`src/rtl/cpu_pkg.sv`:
```
// Shared CPU definitions used by the hazard controller and its helpers.
//   - hz_state_e   : hazard-controller state encodings (2-bit)
//   - REG_ZERO     : architectural zero register address
//   - ID/EX control field widths, so a bubble (all control bits zero) stays
//     the same width as the real ID/EX control bundle
//   - is_load_use  : load-use hazard detection helper
package cpu_pkg;

  typedef enum logic [1:0] {
    HZ_RUN        = 2'd0,
    HZ_LOAD_STALL = 2'd1,
    HZ_MEM_WAIT   = 2'd2
  } hz_state_e;

  localparam logic [4:0] REG_ZERO = 5'd0;

  // ID/EX control bundle layout: EX (RegDst, ALUOp[1:0], ALUSrc),
  // M (MemRead, MemWrite, Branch), WB (RegWrite, MemtoReg).
  localparam int EX_CTRL_W    = 4;
  localparam int M_CTRL_W     = 3;
  localparam int WB_CTRL_W    = 2;
  localparam int ID_EX_CTRL_W = EX_CTRL_W + M_CTRL_W + WB_CTRL_W;
  localparam logic [ID_EX_CTRL_W-1:0] ID_EX_BUBBLE = '0;

  // A load in ID/EX whose destination feeds the instruction in ID.
  // rt only counts when the ID instruction actually reads it; $zero never
  // creates a dependency.
  function automatic logic is_load_use(
    input logic       ex_mem_read,
    input logic [4:0] ex_rt,
    input logic [4:0] id_rs,
    input logic [4:0] id_rt,
    input logic       id_uses_rt
  );
    return ex_mem_read && (ex_rt != REG_ZERO) &&
           ((ex_rt == id_rs) || (id_uses_rt && (ex_rt == id_rt)));
  endfunction

endpackage

```
`src/rtl/hazard_perf_cnt.sv`:
```
// Performance counters for the hazard controller.
// Ports:
//   clk_i, rst_n_i  clock / asynchronous active-low reset
//   stall_i         this cycle the PC did not advance
//   flush_i         this cycle IF/ID was flushed
//   stall_cnt_o     wrapping count of stall cycles
//   flush_cnt_o     wrapping count of flush cycles
module hazard_perf_cnt (
  input  logic        clk_i,
  input  logic        rst_n_i,
  input  logic        stall_i,
  input  logic        flush_i,
  output logic [31:0] stall_cnt_o,
  output logic [31:0] flush_cnt_o
);

  always_ff @(posedge clk_i or negedge rst_n_i) begin
    if (!rst_n_i) begin
      stall_cnt_o <= '0;
      flush_cnt_o <= '0;
    end else begin
      if (stall_i) stall_cnt_o <= stall_cnt_o + 32'd1;
      if (flush_i) flush_cnt_o <= flush_cnt_o + 32'd1;
    end
  end

endmodule

```
`src/rtl/hazard_ctrl.sv`:
```
// ID-side hazard controller for the ID/EX pipeline register. Each cycle it
// chooses between advancing, inserting a bubble, flushing IF/ID, or freezing
// the whole pipe on data-memory wait states.
// Optional feature macro: HAZARD_PERF_CNT_EN adds stall_cnt_o / flush_cnt_o.
// Ports:
//   clk_i, rst_n_i                       clock / async active-low reset
//   IF_ID_RSaddr_i, IF_ID_RTaddr_i       source regs of the ID instruction
//   uses_rt_i                            ID instruction reads rt
//   ID_EX_MemRead_i, ID_EX_RTaddr_i      load info latched in ID/EX
//   branch_taken_i                       branch resolved taken in ID
//   mem_req_i, mem_ready_i               data-memory handshake in MEM
//   pc_write_o, if_id_write_o            PC / IF-ID enables
//   if_id_flush_o, id_ex_bubble_o        IF/ID NOP, ID/EX zero controls
//   pipe_hold_o                          ID/EX, EX/MEM, MEM/WB hold
//   timeout_o                            sticky memory-timeout flag
//   state_o                              current FSM state (debug)
//   stall_cnt_o, flush_cnt_o             perf counters (macro only)
// Handshake: the memory stage is waiting whenever mem_req_i=1 and
// mem_ready_i=0; a cycle with mem_ready_i=1 completes the access and the
// pipe advances in that same cycle.
module hazard_ctrl
  import cpu_pkg::*;
#(
  parameter int unsigned LOAD_LAT = 1,
  parameter int unsigned TIMEOUT  = 255
) (
  input  logic        clk_i,
  input  logic        rst_n_i,
  input  logic [4:0]  IF_ID_RSaddr_i,
  input  logic [4:0]  IF_ID_RTaddr_i,
  input  logic        uses_rt_i,
  input  logic        ID_EX_MemRead_i,
  input  logic [4:0]  ID_EX_RTaddr_i,
  input  logic        branch_taken_i,
  input  logic        mem_req_i,
  input  logic        mem_ready_i,
  output logic        pc_write_o,
  output logic        if_id_write_o,
  output logic        if_id_flush_o,
  output logic        id_ex_bubble_o,
  output logic        pipe_hold_o,
  output logic        timeout_o,
`ifdef HAZARD_PERF_CNT_EN
  output logic [31:0] stall_cnt_o,
  output logic [31:0] flush_cnt_o,
`endif
  output logic [1:0]  state_o
);

  localparam logic [2:0] LD_INIT   = 3'(LOAD_LAT - 1);
  localparam logic [7:0] TIMEOUT_V = 8'(TIMEOUT);

  hz_state_e  state_q, state_d;
  hz_state_e  saved_q, saved_d;   // state to resume after a memory wait
  hz_state_e  cur_state;          // state whose rules apply when not frozen
  logic [2:0] ld_q, ld_d;
  logic [7:0] wait_q, wait_d;
  logic       timeout_q;
  logic       timeout_now;
  logic       load_use;
  logic       mem_wait;

  assign load_use = is_load_use(ID_EX_MemRead_i, ID_EX_RTaddr_i,
                                IF_ID_RSaddr_i, IF_ID_RTaddr_i, uses_rt_i);
  assign mem_wait = mem_req_i & ~mem_ready_i;

  // In MEM_WAIT the released cycle already behaves like the saved state.
  assign cur_state = (state_q == HZ_MEM_WAIT) ? saved_q : state_q;

  assign timeout_now = (state_q == HZ_MEM_WAIT) && mem_wait && (wait_q == TIMEOUT_V);

  // State register
  always_ff @(posedge clk_i or negedge rst_n_i) begin
    if (!rst_n_i) begin
      state_q   <= HZ_RUN;
      saved_q   <= HZ_RUN;
      ld_q      <= '0;
      wait_q    <= '0;
      timeout_q <= 1'b0;
    end else begin
      state_q   <= state_d;
      saved_q   <= saved_d;
      ld_q      <= ld_d;
      wait_q    <= wait_d;
      timeout_q <= timeout_q | timeout_now;
    end
  end

  // Next-state logic
  always_comb begin
    state_d = state_q;
    saved_d = saved_q;
    ld_d    = ld_q;
    wait_d  = wait_q;
    if (state_q == HZ_MEM_WAIT && mem_wait) begin
      if (wait_q != TIMEOUT_V) wait_d = wait_q + 8'd1;
    end else if (mem_wait) begin
      // Entering a wait from RUN or LOAD_STALL; ld_cnt is left untouched.
      state_d = HZ_MEM_WAIT;
      saved_d = cur_state;
      wait_d  = 8'd1;
    end else begin
      state_d = cur_state;
      wait_d  = '0;
      case (cur_state)
        HZ_RUN: begin
          // A taken branch squashes the consumer, so no stall is started.
          if (!branch_taken_i && load_use && (LOAD_LAT > 1)) begin
            state_d = HZ_LOAD_STALL;
            ld_d    = LD_INIT;
          end
        end
        HZ_LOAD_STALL: begin
          if (ld_q <= 3'd1) begin
            state_d = HZ_RUN;
            ld_d    = '0;
          end else begin
            ld_d = ld_q - 3'd1;
          end
        end
        default: state_d = HZ_RUN;
      endcase
    end
  end

  // Output decode (Mealy)
  always_comb begin
    pc_write_o     = 1'b0;
    if_id_write_o  = 1'b0;
    if_id_flush_o  = 1'b0;
    id_ex_bubble_o = 1'b0;
    pipe_hold_o    = 1'b0;
    if (!rst_n_i) begin
      if_id_flush_o  = 1'b1;
      id_ex_bubble_o = 1'b1;
    end else if (mem_wait) begin
      pipe_hold_o = 1'b1;
    end else begin
      case (cur_state)
        HZ_RUN: begin
          if (branch_taken_i) begin
            if_id_flush_o = 1'b1;
            pc_write_o    = 1'b1;
            if_id_write_o = 1'b1;
          end else if (load_use) begin
            id_ex_bubble_o = 1'b1;
          end else begin
            pc_write_o    = 1'b1;
            if_id_write_o = 1'b1;
          end
        end
        HZ_LOAD_STALL: id_ex_bubble_o = 1'b1;
        default:       pipe_hold_o    = 1'b1;
      endcase
    end
  end

  assign timeout_o = rst_n_i & (timeout_q | timeout_now);
  assign state_o   = state_q;

`ifdef HAZARD_PERF_CNT_EN
  hazard_perf_cnt u_perf (
    .clk_i       (clk_i),
    .rst_n_i     (rst_n_i),
    .stall_i     (~pc_write_o),
    .flush_i     (if_id_flush_o),
    .stall_cnt_o (stall_cnt_o),
    .flush_cnt_o (flush_cnt_o)
  );
`endif

endmodule
```
`config.mk`:
```
export PLATFORM = ihp-sg13g2
export DESIGN_NAME = hazard_ctrl
export DESIGN_NICKNAME = d
export VERILOG_FILES = /design/src/rtl/cpu_pkg.sv /design/src/rtl/hazard_perf_cnt.sv /design/src/rtl/hazard_ctrl.sv
export SDC_FILE = /design/constraint.sdc
export NUM_CORES = 1
export LEC_CHECK = 0
export BUFFER_PORTS_ARGS = -buffer_cell sg13g2_buf_2
export CORE_AREA = 17 17 80 83
export DETAILED_ROUTE_END_ITERATION = 7
export DIE_AREA = 0 0 97 100
export GPL_TIMING_DRIVEN = 0
export PLACE_DENSITY = 0.66
export SYNTH_ARGS = -nofsm -noshare
export SYNTH_HDL_FRONTEND = slang
export SYNTH_HIERARCHICAL = 1
export SYNTH_SLANG_ARGS = --single-unit
export TNS_END_PERCENT = 30
```
`constraint.sdc`:
```
create_clock -name clk_i -period 1.2 [get_ports clk_i]
set_input_delay 0.06 -clock clk_i [delete_from_list [all_inputs] [get_ports clk_i]]
set_output_delay 0.06 -clock clk_i [all_outputs]
set_load 0.02 [all_outputs]
```
==> flow_summary.json <==
{
  "clockRootBuffer": "buf_2",
  "rsz0062_at_grt": "yes",
  "final_util_pct": 55.7,
  "period_minus_slack_ns": 1.18,
  "cp_cell_sequence": "nand4_1 -> nor3_2 -> inv_1 -> o21ai_1 -> buf_1 -> buf_1 -> buf_1 -> buf_1 -> buf_1",
  "multi_input_area_um2": 769,
  "wl_mm": 3.32,
  "path_depth": 9,
  "die_h_um": 100,
  "placed_area_mm2": 0.00189,
  "max-slew-margin-rel_pct": 91.2,
  "clk_latency_ns": 0.18,
  "fin_nets": 182,
  "seqCellArea_um2": 793,
  "fin_skew_ns": 0.00634,
  "rr_worst_depth": 9,
  "wl_metal2_mm": 1.99,
  "synthDistinctLibCells": 25,
  "portBuffers": 29,
  "outcome": "completed",
  "drv_fanout": 0,
  "power_mw": 1.01,
  "netlist_top_cells_area": "dfrbpq_1, xor2_1, nor2_1",
  "yosys.area.top_type_share_pct": 48.8,
  "grt.overflow.total": 0,
  "tns_ns": 0,
  "layout_common_cells": "buf_2, buf_1, nor2_1, dfrbpq_1, inv_1",
  "maxSlewViolCount": 0,
  "cp_common_cell": "buf_1",
  "cts_buffers": 5,
  "crit_arrival_ns": 1.25,
  "fillers": 221,
  "critPathTopFamily": "buffers and inverters",
  "setup_slack_ns": 0.0227,
  "cp.required_ns": 1.27,
  "path_class": "flop to flop",
  "drive_gt1_share_pct": 27.2,
  "start_kind": "flop",
  "via_count": 851,
  "placementRows": 16,
  "clk_pin_slew_ns": 0.05,
  "drc_errors": 0,
  "maxCapViolCount": 0,
  "grt_max_degree": 9,
  "syn_to_final_growth_pct": 30.8,
  "syn_inst": 100,
  "max_freq_mhz": 849,
  "dpl.hpwl_mm": 2.38,
  "final_antenna_net_count": 0,
  "worst_path_max_delay_cell": "dfrbpq_2",
  "setup_viol": 0,
  "ir_drop_mv": 3.78,
  "path_buf_inv": 6,
  "die_w_um": 97,
  "wl_per_cell_um": 21.0,
  "endpoint_kind": "flop",
  "coreArea_mm2": 0.00377,
  "period_share_pct": 98.1,
  "die_area_mm2": 0.00970,
  "dp_slack_ns": 0.100,
  "gp_congestion": 0.537,
  "start_util_pct": 42.5,
  "syn_avg_cell_area_um2": 16.1,
  "htreeDepth": 2,
  "cts_hold_buf": 0,
  "tightest_slew_ns": 0.222,
  "grt_use_total_pct": 4.78,
  "clk_path_buf_depth": 2,
  "route.metal4.wl_um": 153,
  "yosys_warnings": 3,
  "syn_nets": 122,
  "first_pass_iters": 4,
  "yosys.area.top_type": "dfrbpq_1",
  "cts.sinks": 16,
  "cp_max_fo": 5,
  "ys_ff_latch": 16,
  "cellLeakagePower_nw": 112,
  "finalHoldViolations": 0,
  "maxUsedRoutingLayer": "Metal4",
  "vias_per_cell": 5.39,
  "drt-initial-drc-count": 66,
  "final_area_mm2": 0.00210,
  "holdPathStages": 3,
  "ys.flop_type": "dfrbpq_1",
  "wl_metal3_mm": 1.17,
  "diodes": 0,
  "n_tap_cell": 0,
  "grt_pass1_vias": 845,
  "tritoncts": "done",
  "antenna_found_initial": 0,
  "ys_seq_area_share_pct": 48.8,
  "powerDensity_mw_per_mm2": 480,
  "grt_first_pass_wirelength_mm": 4.83,
  "io_pins": 30,
  "final_common_cell": "buf_2",
  "hold_class": "input pin to flop",
  "synth_area_mm2": 0.00161,
  "crit_path_max_incr_delay_ns": 0.21
}
worst register-to-register path, stage by stage (launching register included):
cell and delay [ns]:
dfrbpq_2 0.21, nand4_1 0.17, nor3_2 0.14, inv_1 0.07, o21ai_1 0.11, buf_1 0.10
buf_1 0.07, buf_1 0.07, buf_1 0.07, buf_1 0.07
cell usage after synthesis, drive strengths merged (2+ instances only):
| cell | number |
|---|---|
| nand2b | 2 |
| nor2 | 12 |
| o21ai | 7 |
| nor3 | 7 |
| nand3 | 4 |
| dfrbpq | 16 |
| inv | 9 |
| a21oi | 7 |
| and4 | 2 |
| nor2b | 3 |
| and2 | 2 |
| mux2 | 2 |
| nand2 | 7 |
| xor2 | 7 |
| xnor2 | 5 |
| nor4 | 2 |
metal layers:
| layer | global-route usage (%) | vias up |
|---|---|---|
| Metal5 | 0 | - |
| Metal4 | 0 | 0 |
| Metal3 | 6.84 | 24 |
| Metal2 | 13.3 | 360 |
| Metal1 | - | 467 |
timing repair:
action	4_1_cts	5_1_grt
cloned	0	0
setup endpoints to repair	1	2
resized for setup	0	6
pin swaps	1	3
setup buffers	1	20
final cells by class:
type | instances | share of cell area, %
multi-input cells | 74 | 36.6
plain buffers | 1 | 0.345
repair buffers | 53 | 20.8
flip-flops and latches | 16 | 37.7
clock buffers | 5 | 2.16
inverters | 9 | 2.33
logic make-up after synthesis:
logic type / count (synthesis) / synth area share [%]
XOR/XNOR: 12 / 10.8
AND/OR/NAND/NOR: 44 / 25.0
AO/OA/AOI/OAI: 16 / 9.60
buffers and inverters: 10 / 3.50
flip-flops: 16 / 48.8
multiplexers: 2 / 2.26
power breakdown:
part | switching [mW] | internal [mW] | total [mW]
Clock | 0.109 | 0.0822 | 0.191
Sequential | 0.00311 | 0.719 | 0.722
Combinational | 0.0489 | 0.0470 | 0.0959
Total | 0.161 | 0.848 | 1.01
registers in the layout (all words and copies together) (netlist names):
| register | flops |
|---|---|
| state_o | 2 |
| saved_q | 2 |
| timeout_q | 1 |
| wait_q | 8 |
| ld_q | 3 |
path summary, 6_finish.rpt:
check                           from         to  slack, ns
max                        wait_q[0]  timeout_q       0.02
min reg2reg                  ld_q[2]    ld_q[2]       0.29
max reg2reg                wait_q[0]  timeout_q       0.02
max in group asynchronous    rst_n_i  wait_q[1]       0.71
min in group asynchronous    rst_n_i  wait_q[7]       0.20
min                        mem_req_i  wait_q[0]       0.07
metrics by stage:
stage / instances / hold slack [ns]
2_1_floorplan: 100 / 0.157
3_3_place_gp: 129 / 0.254
3_5_place_dp: 132 / 0.252
4_1_cts: 138 / 0.0575
5_1_grt: 158 / 0.0655
6_report: 158 / 0.0678
(Power assumes the default switching activity.)
